--- src/rtl/lsu_pkg.sv ---
// rtl/lsu_pkg.sv - op codes, FSM states and access-size helper for lsu_align
package lsu_pkg;

  localparam logic [2:0] OP_B  = 3'b000;
  localparam logic [2:0] OP_H  = 3'b001;
  localparam logic [2:0] OP_W  = 3'b010;
  localparam logic [2:0] OP_D  = 3'b011;
  localparam logic [2:0] OP_BU = 3'b100;
  localparam logic [2:0] OP_HU = 3'b101;

  typedef enum logic [2:0] {
    ST_IDLE   = 3'd0,
    ST_ISSUE  = 3'd1,
    ST_CAPT   = 3'd2,
    ST_ISSUE2 = 3'd3,
    ST_CAPT2  = 3'd4,
    ST_RSP    = 3'd5
  } lsu_state_e;

  function automatic logic [3:0] op_size(input logic [2:0] op);
    logic [3:0] sz;
    case (op)
      OP_B, OP_BU: sz = 4'd1;
      OP_H, OP_HU: sz = 4'd2;
      OP_W:        sz = 4'd4;
      OP_D:        sz = 4'd8;
      default:     sz = 4'd1;
    endcase
    return sz;
  endfunction

endpackage

--- src/rtl/lsu_lane_ext.sv ---
// rtl/lsu_lane_ext.sv - combinational lane steering for stores and shift/extend for loads
// Two-word (lo/hi) view so that word-crossing accesses use the same shifters.
module lsu_lane_ext
  import lsu_pkg::*;
#(
  parameter int DW = 32,
  localparam int NB = DW / 8,
  localparam int LW = $clog2(NB)
) (
  input  logic [2:0]    op_i,
  input  logic [LW-1:0] off_i,
  input  logic [DW-1:0] wdata_i,
  input  logic [DW-1:0] rdata_lo_i,
  input  logic [DW-1:0] rdata_hi_i,
  output logic [NB-1:0] be_lo_o,
  output logic [NB-1:0] be_hi_o,
  output logic [DW-1:0] wdata_lo_o,
  output logic [DW-1:0] wdata_hi_o,
  output logic [DW-1:0] rdata_o
);

  logic [3:0]      size;
  logic [NB-1:0]   lane_mask;
  logic [DW-1:0]   wdata_m;
  logic [2*NB-1:0] be_full;
  logic [2*DW-1:0] wd_full;
  logic [2*DW-1:0] rd_full;
  logic [DW-1:0]   rd;
  logic            sign_op;
  logic            fill;

  always_comb begin
    size = op_size(op_i);
    lane_mask = '0;
    for (int i = 0; i < NB; i++) begin
      lane_mask[i] = (i < int'(size));
    end
    wdata_m = '0;
    for (int i = 0; i < DW; i++) begin
      wdata_m[i] = wdata_i[i] & lane_mask[i/8];
    end
    be_full = {{NB{1'b0}}, lane_mask} << off_i;
    wd_full = {{DW{1'b0}}, wdata_m} << {off_i, 3'b000};
    rd_full = {rdata_hi_i, rdata_lo_i} >> {off_i, 3'b000};
    rd      = rd_full[DW-1:0];
  end

  assign be_lo_o    = be_full[NB-1:0];
  assign be_hi_o    = be_full[2*NB-1:NB];
  assign wdata_lo_o = wd_full[DW-1:0];
  assign wdata_hi_o = wd_full[2*DW-1:DW];

  // B/H/W sign-extend; BU/HU zero-extend; D fills every bit so fill is unused
  always_comb begin
    sign_op = (op_i == OP_B) || (op_i == OP_H) || (op_i == OP_W);
    case (size)
      4'd1:    fill = sign_op & rd[7];
      4'd2:    fill = sign_op & rd[15];
      4'd4:    fill = sign_op & rd[31];
      default: fill = sign_op & rd[DW-1];
    endcase
    rdata_o = '0;
    for (int i = 0; i < DW; i++) begin
      rdata_o[i] = (i < 8 * int'(size)) ? rd[i] : fill;
    end
  end

endmodule

--- src/rtl/lsu_align.sv ---
// rtl/lsu_align.sv - load/store alignment unit between a request port and a word memory
// Misaligned accesses fault unless LSU_ALIGN_SPLIT_MISALIGN_EN is defined, which enables split beats.
module lsu_align
  import lsu_pkg::*;
#(
  parameter int DW = 32,
  parameter int AW = 32
) (
  input  logic            clk_i,
  input  logic            rst_i,
  input  logic            req_valid_i,
  output logic            req_ready_o,
  input  logic            req_we_i,
  input  logic [2:0]      req_op_i,
  input  logic [AW-1:0]   req_addr_i,
  input  logic [DW-1:0]   req_wdata_i,
  output logic            mem_en_o,
  output logic            mem_we_o,
  output logic [DW/8-1:0] mem_be_o,
  output logic [AW-1:0]   mem_addr_o,
  output logic [DW-1:0]   mem_wdata_o,
  input  logic [DW-1:0]   mem_rdata_i,
  output logic            rsp_valid_o,
  input  logic            rsp_ready_i,
  output logic [DW-1:0]   rsp_data_o,
  output logic            rsp_exc_o
);

  localparam int NB = DW / 8;
  localparam int LW = $clog2(NB);

  lsu_state_e    state_q, state_d;
  logic [2:0]    op_q;
  logic          we_q;
  logic [AW-1:0] addr_q;
  logic [DW-1:0] wdata_q;
  logic          exc_q;
  logic          split_q;
  logic [DW-1:0] rlo_q;
  logic [DW-1:0] rhi_q;

  logic [3:0]    req_size;
  logic [LW-1:0] req_off;
  logic          req_illegal;
  logic          req_mis;
  logic          req_fault;
  logic          req_split;
  logic          accept;

  always_comb begin
    req_size    = op_size(req_op_i);
    req_off     = req_addr_i[LW-1:0];
    req_illegal = (req_op_i > OP_HU) || ((req_op_i == OP_D) && (DW == 32));
    req_mis     = (4'(req_off) & (req_size - 4'd1)) != 4'd0;
`ifdef LSU_ALIGN_SPLIT_MISALIGN_EN
    req_fault   = req_illegal;
    req_split   = !req_illegal && ((5'(req_off) + 5'(req_size)) > 5'(NB));
`else
    req_fault   = req_illegal || req_mis;
    req_split   = 1'b0;
`endif
  end

  assign accept = (state_q == ST_IDLE) && req_valid_i;

  always_comb begin
    state_d = state_q;
    case (state_q)
      ST_IDLE:   if (req_valid_i) state_d = req_fault ? ST_RSP : ST_ISSUE;
      ST_ISSUE:  state_d = ST_CAPT;
      ST_CAPT:   state_d = split_q ? ST_ISSUE2 : ST_RSP;
      ST_ISSUE2: state_d = ST_CAPT2;
      ST_CAPT2:  state_d = ST_RSP;
      ST_RSP:    if (rsp_ready_i) state_d = ST_IDLE;
      default:   state_d = ST_IDLE;
    endcase
  end

  always_ff @(posedge clk_i or posedge rst_i) begin
    if (rst_i) begin
      state_q <= ST_IDLE;
      op_q    <= OP_B;
      we_q    <= 1'b0;
      addr_q  <= '0;
      wdata_q <= '0;
      exc_q   <= 1'b0;
      split_q <= 1'b0;
      rlo_q   <= '0;
      rhi_q   <= '0;
    end else begin
      state_q <= state_d;
      if (accept) begin
        op_q    <= req_op_i;
        we_q    <= req_we_i;
        addr_q  <= req_addr_i;
        wdata_q <= req_wdata_i;
        exc_q   <= req_fault;
        split_q <= req_split;
        rlo_q   <= '0;
        rhi_q   <= '0;
      end
      // Capture only for loads so a store's response data stays zero
      if (state_q == ST_CAPT && !we_q) rlo_q <= mem_rdata_i;
      if (state_q == ST_CAPT2 && !we_q) rhi_q <= mem_rdata_i;
    end
  end

  logic [NB-1:0] be_lo, be_hi;
  logic [DW-1:0] wd_lo, wd_hi;
  logic [DW-1:0] ext_data;

  lsu_lane_ext #(.DW(DW)) u_lane_ext (
    .op_i       (op_q),
    .off_i      (addr_q[LW-1:0]),
    .wdata_i    (wdata_q),
    .rdata_lo_i (rlo_q),
    .rdata_hi_i (rhi_q),
    .be_lo_o    (be_lo),
    .be_hi_o    (be_hi),
    .wdata_lo_o (wd_lo),
    .wdata_hi_o (wd_hi),
    .rdata_o    (ext_data)
  );

  logic          beat2;
  logic [AW-1:0] word_addr;

  // Beat 2 address wraps naturally modulo 2^AW
  always_comb begin
    beat2       = (state_q == ST_ISSUE2);
    mem_en_o    = (state_q == ST_ISSUE) || beat2;
    word_addr   = {addr_q[AW-1:LW], {LW{1'b0}}};
    mem_we_o    = mem_en_o && we_q;
    mem_addr_o  = '0;
    mem_be_o    = '0;
    mem_wdata_o = '0;
    if (mem_en_o) begin
      mem_addr_o = beat2 ? (word_addr + AW'(NB)) : word_addr;
      mem_be_o   = beat2 ? be_hi : be_lo;
      if (we_q) mem_wdata_o = beat2 ? wd_hi : wd_lo;
    end
  end

  assign req_ready_o = (state_q == ST_IDLE);
  assign rsp_valid_o = (state_q == ST_RSP);
  assign rsp_exc_o   = (state_q == ST_RSP) && exc_q;
  assign rsp_data_o  = ((state_q == ST_RSP) && !exc_q && !we_q) ? ext_data : '0;

endmodule

--- config.mk ---
export PLATFORM = ihp-sg13g2
export DESIGN_NAME = lsu_align
export DESIGN_NICKNAME = d
export VERILOG_FILES = /design/src/rtl/lsu_pkg.sv /design/src/rtl/lsu_lane_ext.sv /design/src/rtl/lsu_align.sv
export SDC_FILE = /design/constraint.sdc
export NUM_CORES = 1
export LEC_CHECK = 0
export ABC_AREA = 0
export BUFFER_PORTS_ARGS = -buffer_cell sg13g2_buf_1
export CORE_UTILIZATION = 40
export DETAILED_ROUTE_END_ITERATION = 7
export GPL_ROUTABILITY_DRIVEN = 0
export PLACE_DENSITY = 0.66
export SLEW_MARGIN = 30
export SYNTH_ARGS = -nofsm -noshare
export SYNTH_HDL_FRONTEND = slang
export SYNTH_SLANG_ARGS = --single-unit
--- constraint.sdc ---
create_clock -name clk_i -period 3.21 [get_ports clk_i]
set_clock_uncertainty 0.2 [all_clocks]
set_input_delay 0.1605 -clock clk_i [delete_from_list [all_inputs] [get_ports clk_i]]
set_output_delay 0.1605 -clock clk_i [all_outputs]
set_load 0.01 [all_outputs]
Word-level counts from Yosys, hierarchy flattened
Index checks and enable logic that the tools add are counted.
Widths: inputs -> output; s select.
{"block": "word_totals", "regBits": 136, "inputBits": 104, "out_inout_bits": 105, "wordCells": 176}
{"block": "op_classes", "addsub": 2, "order_cmp": 37, "eq_ne": 17, "shifts": 3, "muxes": 50, "bitwise_logic": 36, "n_reduce_logical": 23}
{"operator": "$mux 32", "count": 9}
{"operator": "$lt 5x7->1 const A", "count": 16}
{"operator": "$shl 32x5->64", "count": 1}
{"operator": "$shr 64x5->32", "count": 1}
{"operator": "$lt 4x7->1 const A", "count": 8}
{"operator": "$and 1x1->1", "count": 35}
{"operator": "$add 32x3->32 const B", "count": 1}
{"operator": "$mux 1", "count": 32}
{"operator": "$lt 3x7->1 const A", "count": 4}
{"operator": "$pmux 4 s3", "count": 2}
{"operator": "$eq 3x2->1 const B", "count": 6}
{"operator": "$pmux 3 s5", "count": 1}
{"operator": "$lt 1x7->1 const A", "count": 2}
{"operator": "$lt 2x7->1 const A", "count": 2}
{"operator": "$eq 3x3->1 const B", "count": 4}
{"operator": "$eq 3x1->1 const B", "count": 3}
{"operator": "$mux 3", "count": 3}
{"operator": "$lt 1x4->1 const A", "count": 2}
{"operator": "$lt 2x4->1 const A", "count": 2}
{"operator": "$mux 4", "count": 2}
{"operator": "$shl 4x2->8", "count": 1}
{"operator": "$logic_and 1x1->1", "count": 7}
{"operator": "$logic_not 3->1", "count": 2}
{"operator": "$reduce_or 2->1", "count": 3}
{"operator": "13 further kinds", "count": 19}

Longest topological paths before layout
Gate-level depths: netlist of the first run.
{"block": "logic_depth", "ltp_word": 10, "ltp_mapped": 9, "depth_no_buf": 6}

Modules after synthesis
Synthesis of the first run repeated with hierarchy kept, for this count alone.
{"block": "hier_totals", "hier_cells": 1047, "area_unflattened_um2": 16628.4}
{"module": "lsu_align", "n_inst": 1, "cells_each": 771, "area_per_inst_um2": 13118.1, "seq_area_each_um2": 6662.5}
{"module": "lsu_lane_ext", "n_inst": 1, "cells_each": 276, "area_per_inst_um2": 3510.3, "seq_area_each_um2": 0.0}

Worst setup path after synthesis of the first run
OpenSTA, ideal clock, no wires.
{"block": "synth_timing", "kind": "flip-flop to output port", "from": "reg state_q[2]", "to": "out mem_addr_o[31]", "arrival_time_ns": 1.133, "t_required_ns": 2.849, "slack_ns": 1.716, "stages_incl_launch_ff": 8, "n_path_buf": 2, "path_cell_list": "dfrbpq_1 buf_16 nand3b_1 nor4_2 buf_8 nand4_1 or3_1 a21oi_2"}
{"block": "synth_via", "elab_chain_cells": 3, "elab_cells_between_ends": 5, "classes_between": "eq/ne: 2; mux: 2; reduce/logical: 1"}
{"element": "start: declaration", "line_no": "lsu_align.sv:32", "text": "lsu_state_e state_q, state_d;"}
{"element": "start signal: assignment", "line_no": "lsu_align.sv:91", "text": "state_q <= state_d;"}
{"element": "$eq 3x2->1 or $eq 3x1->1 (tied branches)", "line_no": "lsu_align.sv:130, lsu_align.sv:131"}
{"element": "$mux 32 or $logic_or 1x1->1 (tied branches)", "line_no": "lsu_align.sv:138, lsu_align.sv:131"}
{"element": "$mux 32 (*)", "line_no": "lsu_align.sv:137", "text": "if (mem_en_o) begin"}
{"element": "end: declaration", "line_no": "lsu_align.sv:20", "text": "output logic [AW-1:0] mem_addr_o,"}
Every way passes the cells marked *; elsewhere a longest branch is shown, timed or not.

Worst setup path in the final report of the first run
{"block": "layout_timing", "from": "reg state_q[2]", "to": "out rsp_data_o[15]"}
{"block": "layout_via", "elab_chain_cells": 4}
{"element": "$eq 3x3->1", "line_no": "lsu_align.sv:147", "text": "assign rsp_data_o = ((state_q == ST_RSP) && !exc_q && !we_q) ? ext_data : '0;"}
{"element": "$logic_and 1x1->1 (2 in series)", "line_no": "lsu_align.sv:147"}
{"element": "$mux 32", "line_no": "lsu_align.sv:147"}
{"element": "end: declaration", "line_no": "lsu_align.sv:25", "text": "output logic [DW-1:0] rsp_data_o,"}
No other way between the ends.

==> metrics, run 1 <==
crit path max-delay cell type nor2_1; CTS tree built; IO Pins 209; via count of the routed design 7429; post-synthesis simple-gate area fraction 0.159; Metal4 Routed Length 1.85 mm; Seq/Total Area, Yosys 0.444; GRT Total Usage 0.0927; crit path kind reg -> out; Critical Path Sink Type primary output; share of cells above drive strength 1 0.0459; max-fanout violation count 1; final worst-path cycle share 0.792; post-cts sizing count 0; maxcap violations 0; status finished, violations left; first-pass GRT wire length 53.3 mm; YS warnings 1; Initial Utilization 0.407; first drt pass iteration count 5; mux cell area share after synthesis 0.185; XOR/XNOR Fraction of Synth Area 0.0246; min-delay worst type in -> async; initial antenna violation count 0; clk slew on worst S/H paths 20 ps; Slew Viols, Final 0; area grow syn2layout 33.5%; Setup violations, final 0; PortBufs 206; Setup TNS 0 ps; Metal4 usage in global routing 0.00539; largest family of logic cells by synthesized area multiplexers; largest net degree at the start of global routing 17; Cell variety after synth 33; Max Fclk 394 MHz; Die Height 223 um; Post-CTS Setup Repair Bufs 0; Startpoint Class flip-flop; Most Used Layer, Global Route Metal2; DPL Wire Length 26.8 mm; Via density 6.20; crit path cell chain nor2b_1, nand3_1, nor2_1, a21o_1, buf_1; core area 34800 um^2; Rows 49; unrepaired setup endpoints after global routing false; tap cells 0; hold-fix buffers at CTS 104; Clock Tree Buf Depth 3; grt total ovfl 0; Peak VDD IR 0.00600 V; routed length on Metal3 16.0 mm; vias in the first global route 7672; Antenna Cells 0; failing checks fanout limit; Pwr Density 444 nW/um^2; post-synth top area cell dfrbpq_1; Yosys top cell area share 0.444; WP data required 2850 ps; syn_area_per_cell 17.4 um^2; Antenna Nets Post-Route 0; First DRT Iteration DRCs 416; CTS H-tree lvls 5; wire length per cell 29.5 um; clock latency on the worst-skew pair 370 ps; wire length on Metal2 17.5 mm; GR Layer Usage Metal3 0.149; Metal2 usage 0.224; Compound-Gate Fraction of Synth Area 0.119; CTS Sinks 128; CP peak stage delay 590 ps; die width 223 um; Hold Vio Cnt, Final 0; Synth area leaders dfrbpq_1, mux2_1, mux4_1, o21ai_1, nand3_1; wirelength, routed 35.3 mm; Max FO, Critical Path 8; Final Critical Period 2540 ps; post-route cell area 18900 um^2; Pleak 1140 nW; Yosys reg bits 128; CTS root buffer buf_8; worst slew pin tran 580 ps; mapped cell area 14100 um^2; crit path DAT 2180 ps; Synth Instances 812; Die ar. 49700 um^2; nets 1305; post-route DRC violation count 0; DP Area 15700 um^2; Slew headroom 0.769; TritonCTS buffer count 49
[cell type report]
class	count	area [um^2]
repair buffers	412	3930
tie cells	2	14.5
multi-input cells	563	6900
inverters	45	245
flip-flops and latches	128	6270
fillers	1853	15900
clock buffers	49	1500
[path summary, 6_finish.rpt]
check                                 end  slack (ps)  depth (start not counted)       start
setup / recovery           rsp_data_o[15]         670                          5  state_q[2]
hold / removal                  rlo_q[28]          20                          2       rst_i
setup reg to reg               addr_q[31]        1270                          7  state_q[1]
hold reg to reg                 rhi_q[16]          90                          2   rhi_q[16]
max in group asynchronous       rlo_q[25]        2000                          5       rst_i
min in group clk_i              rhi_q[16]          90                          2   rhi_q[16]
[sequential cells by signal (all words and copies together), names as in the netlist]
register / flops
addr_q: 32
exc_q: 1
op_q: 3
rhi_q: 24
rlo_q: 32
state_q: 3
wdata_q: 32
we_q: 1
[cell families (layout without fill, tap and decap cells)]
logic type      after synthesis  after routing
xor+xnor                     24             24
other cells                   1              2
compound gates              174            174
flops                       128            128
mux                         109            109
simple gates                256            256
buf+inv                     120            506
[critical path, delay by kind of cell, from the launching register on]
| kind | cells | cell delay [ps] |
|---|---|---|
| AOI/OAI and AO/OA | 1 | 260 |
| buffers and inverters | 1 | 110 |
| DFF | 1 | 250 |
| and+or+nand+nor | 3 | 1180 |
[metal layers]
layer | vias to the layer above | part of all wire
Metal1 | 3783 | -
Metal2 | 3413 | 0.49
Metal3 | 233 | 0.45
Metal4 | 0 | 0.052
Metal5 | - | 0
[cell usage after synthesis]
cell type,n
a22oi_1,35
buf_8,5
tielo,1
nand2b_1,28
dfrbpq_1,128
buf_2,16
nand4_1,7
or4_1,1
buf_16,1
mux2_1,77
nand3b_1,6
a21oi_1,53
nor2_1,51
nor4_2,3
nand3_1,72
o21ai_1,75
nor2b_1,11
nor3_1,9
inv_1,45
buf_4,3
or2_1,1
nor2_2,2
xor2_1,16
and4_1,1
a221oi_1,1
mux4_1,32
a21oi_2,1
nand2_1,51
and2_1,7
a21o_1,9
xnor2_1,8
buf_1,50
or3_1,6
[through the flow]
stage | setup WS, ps | util | power (mW) | instances | hold WS, ps
final | 669 | 0.543 | 8.38 | 1199 | 15.7
after global routing | 366 | 0.543 | 8.79 | 1199 | 4.97
after CTS | 556 | 0.543 | 8.39 | 1199 | 21.6
after detailed placement | 1020 | 0.451 | 6.20 | 1046 | 84.4
after global placement | 956 | 0.451 | 6.17 | 1046 | 76.7
after floorplan | 453 | - | 5.60 | 813 | 36.9
[power by group]
group	internal, mW	switching [mW]
logic	1.45	1.27
clock network	1.47	0.595
registers	3.14	0.450
total	6.07	2.31
[cells in the final DEF (no fill, tap or decap), types with 2 or more instances in the layout]
cell and n:
a21o_1 9, a21oi_1 53, a22oi_1 35, and2_1 7
buf_1 308, buf_16 16, buf_8 33, dfrbpq_1 128
dlygate4sd3_1 104, inv_1 45, mux2_1 77, mux4_1 32
nand2_1 51, nand2b_1 28, nand3_1 72, nand3b_1 6
nand4_1 7, nor2_1 51, nor2_2 2, nor2b_1 11
nor3_1 9, nor4_2 3, o21ai_1 75, or3_1 6
tielo 2, xnor2_1 8, xor2_1 16
Note: power is estimated with default switching activity, not from simulation.
==> inputs of run 2 (changes only) <==
==> constraint.sdc (replaced) <==
create_clock -name clk_i -period 2.35 [get_ports clk_i]
set_clock_uncertainty 0.2 [all_clocks]
set_input_delay 0.1175 -clock clk_i [delete_from_list [all_inputs] [get_ports clk_i]]
set_output_delay 0.1175 -clock clk_i [all_outputs]
set_load 0.01 [all_outputs]
==> run 2 against run 1 <==
Sequential share of layout area fell by 0.26 points. Design area rose by 0.78%. Via count rose by 1.6%. Sequential cell count did not move. Sequential power rose by 38%. Combinational power rose by 38%. Core utilization rose by 0.42 points. Non-clock buffer count rose by 11. The run still ends with fanout limit unresolved. Global-route usage rose by 0.11 points. First-iteration DRC count did not move. Final cell count rose by 0.92%. Highest routed layer is now Metal5. Total power rose by 37%.
==> metrics, run 2 (synthesized netlist as in run 1, its figures left out) <==
first drt pass iteration count 5 (unchanged); Pleak 1130 nW (was 1140 nW); core area 34800 um^2 (unchanged); Max FO, Critical Path 8 (unchanged); Pwr Density 605 nW/um^2 (was 444 nW/um^2); total power 11.5 mW (was 8.38 mW); wirelength, routed 35.7 mm (was 35.3 mm); initial antenna violation count 0 (unchanged); CP peak stage delay 320 ps (was 590 ps); CTS Sinks 128 (unchanged); failing checks fanout limit (unchanged); R2R depth 8 (was 7); clk slew on worst S/H paths 20 ps (about the same); grt total ovfl 0 (unchanged); Setup violations, final 0 (unchanged); worst r2r dst rlo_q[13] (was addr_q[31]); tap cells 0 (unchanged); crit path DAT 1880 ps (was 2180 ps); Slew Viols, Final 0 (unchanged); CTS H-tree lvls 5 (unchanged); final worst-path cycle share 0.935; most frequent cells in the layout buf_1, dfrbpq_1, dlygate4sd3_1 (unchanged); First DRT Iteration DRCs 416 (unchanged); first-pass GRT wire length 53.9 mm (was 53.3 mm); Inst Count DP 1052 (was 1046); maxcap violations 0 (unchanged); nets 1316 (was 1305); WP buf/inv 2 (was 1); crit path max-delay cell type and2_1 (was nor2_1); CTS root buffer buf_8 (unchanged); most common cell after layout, fill and taps aside buf_1 (unchanged); Die ar. 49700 um^2 (unchanged); CP Capture Point rsp_data_o[10] (was rsp_data_o[15]); wire length per cell 29.5 um (about the same); WP data required 2030 ps (was 2850 ps); status finished, violations left (unchanged); max-fanout violation count 1 (unchanged); Via density 6.24 (was 6.20); post-route DRC violation count 0 (unchanged); worst slew pin tran 427 ps (was 580 ps); largest net degree at the start of global routing 17 (unchanged); Hold Vio Cnt, Final 0 (unchanged); R2R Path Start state_q[0] (was state_q[1]); Peak VDD IR 0.00945 V (was 0.00600 V); Critical Path Sink Type primary output (unchanged); share of cells above drive strength 1 0.0579 (was 0.0459); DPL Wire Length 27.1 mm (was 26.8 mm); Final Critical Period 2200 ps; Initial Utilization 0.407 (unchanged); IO Pins 209 (unchanged); Antenna Nets Post-Route 0 (unchanged); clock latency on the worst-skew pair 370 ps (about the same); Antenna Cells 0 (unchanged); wire length on Metal2 18.2 mm (was 17.5 mm); vias in the first global route 7742 (was 7672); Rows 49 (unchanged); area grow syn2layout 34.5% (was 33.5%); Metal4 Routed Length 1.76 mm (was 1.85 mm); Worst Setup SP addr_q[1] (was state_q[2]); Setup TNS 0 ps (unchanged); GRT Total Usage 0.0939 (was 0.0927); most frequent cell on the critical path buf_1; Slew headroom 0.830 (was 0.769); via count of the routed design 7551 (was 7429); Clock Tree Buf Depth 3 (unchanged); Largest regs addr_q: 32 flops, rlo_q: 32 flops, wdata_q: 32 flops (unchanged); crit path kind reg -> out (unchanged); Startpoint Class flip-flop (unchanged); Finished Core Util 0.547 (was 0.543); TritonCTS buffer count 49 (unchanged); PortBufs 206 (unchanged); Crit. path cell count 6 (was 5); fin cells 1210 (was 1199); routed length on Metal3 15.6 mm (was 16.0 mm); min-delay worst type reg -> reg (was in -> async); die width 223 um (unchanged); R2R Setup Slk 670 ps (was 1270 ps); Largest delay share family, worst path simple AND/OR/NAND/NOR gates (unchanged); Max Fclk 455 MHz; crit path cell chain buf_1, mux4_1, nor2b_1, and2_1, a21o_1, buf_1 (was nor2b_1, nand3_1, nor2_1, a21o_1, buf_1); CTS tree built (unchanged); final-layout fill cell count 1867 (was 1853); Die Height 223 um (unchanged); unrepaired setup endpoints after global routing false (unchanged)
==> run 2: per-layer routing <==
layer | up-vias | share of wire | global-route usage
Metal4 | 2 | 0.049 | 0.00301
Metal2 | 3510 | 0.51 | 0.235
Metal1 | 3804 | - | -
Metal5 | - | 0.0013 | 0
Metal3 | 235 | 0.44 | 0.146
==> run 2: worst min path at each step <==
stage | from | slack [ps] | cells past startpoint | to
finish | rlo_q[7] | 90 | 2 | rlo_q[7]
global route | req_wdata_i[30] | 50 | 3 | wdata_q[30]
CTS | mem_rdata_i[26] | 70 | 4 | rlo_q[26]
detailed placement | rsp_ready_i | 80 | 2 | state_q[0]
global placement | rlo_q[4] | 80 | 2 | rlo_q[4]
floorplan | rsp_ready_i | -6 | 1 | state_q[0]
==> run 2: tightest hold or removal path, delay by kind of cell (launching register included) <==
family / cells / cell delay (ps)
AO/OA/AOI/OAI: 1 / 40
AND/OR/NAND/NOR: 1 / 40
flip-flops: 1 / 170
==> run 2: power by group <==
part,internal (mW),switching (mW),total (mW)
Combinational,2.01,1.74,3.76
Sequential,4.30,0.640,4.94
Clock,2.01,0.803,2.82
==> run 2: final cells by class <==
| type | count | area [um^2] | share of cell area |
|---|---|---|---|
| Multi-Input combinational cell | 563 | 6910 | 0.363 |
| Sequential cell | 128 | 6270 | 0.330 |
| Timing Repair Buffer | 423 | 4070 | 0.214 |
| Clock buffer | 49 | 1500 | 0.0791 |
| Inverter | 45 | 247 | 0.0130 |
| Tie cell | 2 | 14.5 | 0.000764 |
==> run 2: per-stage QoR <==
| stage | hold slack [ps] | area, um^2 | setup WS (ps) |
|---|---|---|---|
| 6_report | 86.3 | 19000 | 152 |
| 3_3_place_gp | 78.1 | 15800 | 478 |
| 5_1_grt | 54.9 | 19000 | 4.83 |
| 2_1_floorplan | -6.06 | 14100 | 704 |
| 4_1_cts | 65.2 | 19000 | 122 |
| 3_5_place_dp | 75.6 | 15800 | 382 |
==> run 2: what timing repair did <==
action                     in CTS  in global routing
setup buffers                   0                  4
setup endpoints to repair       8                  9
pin swaps                       0                  1
hold buffers                  105                  0
resized for setup               1                  1
hold endpoints to repair      135                  0
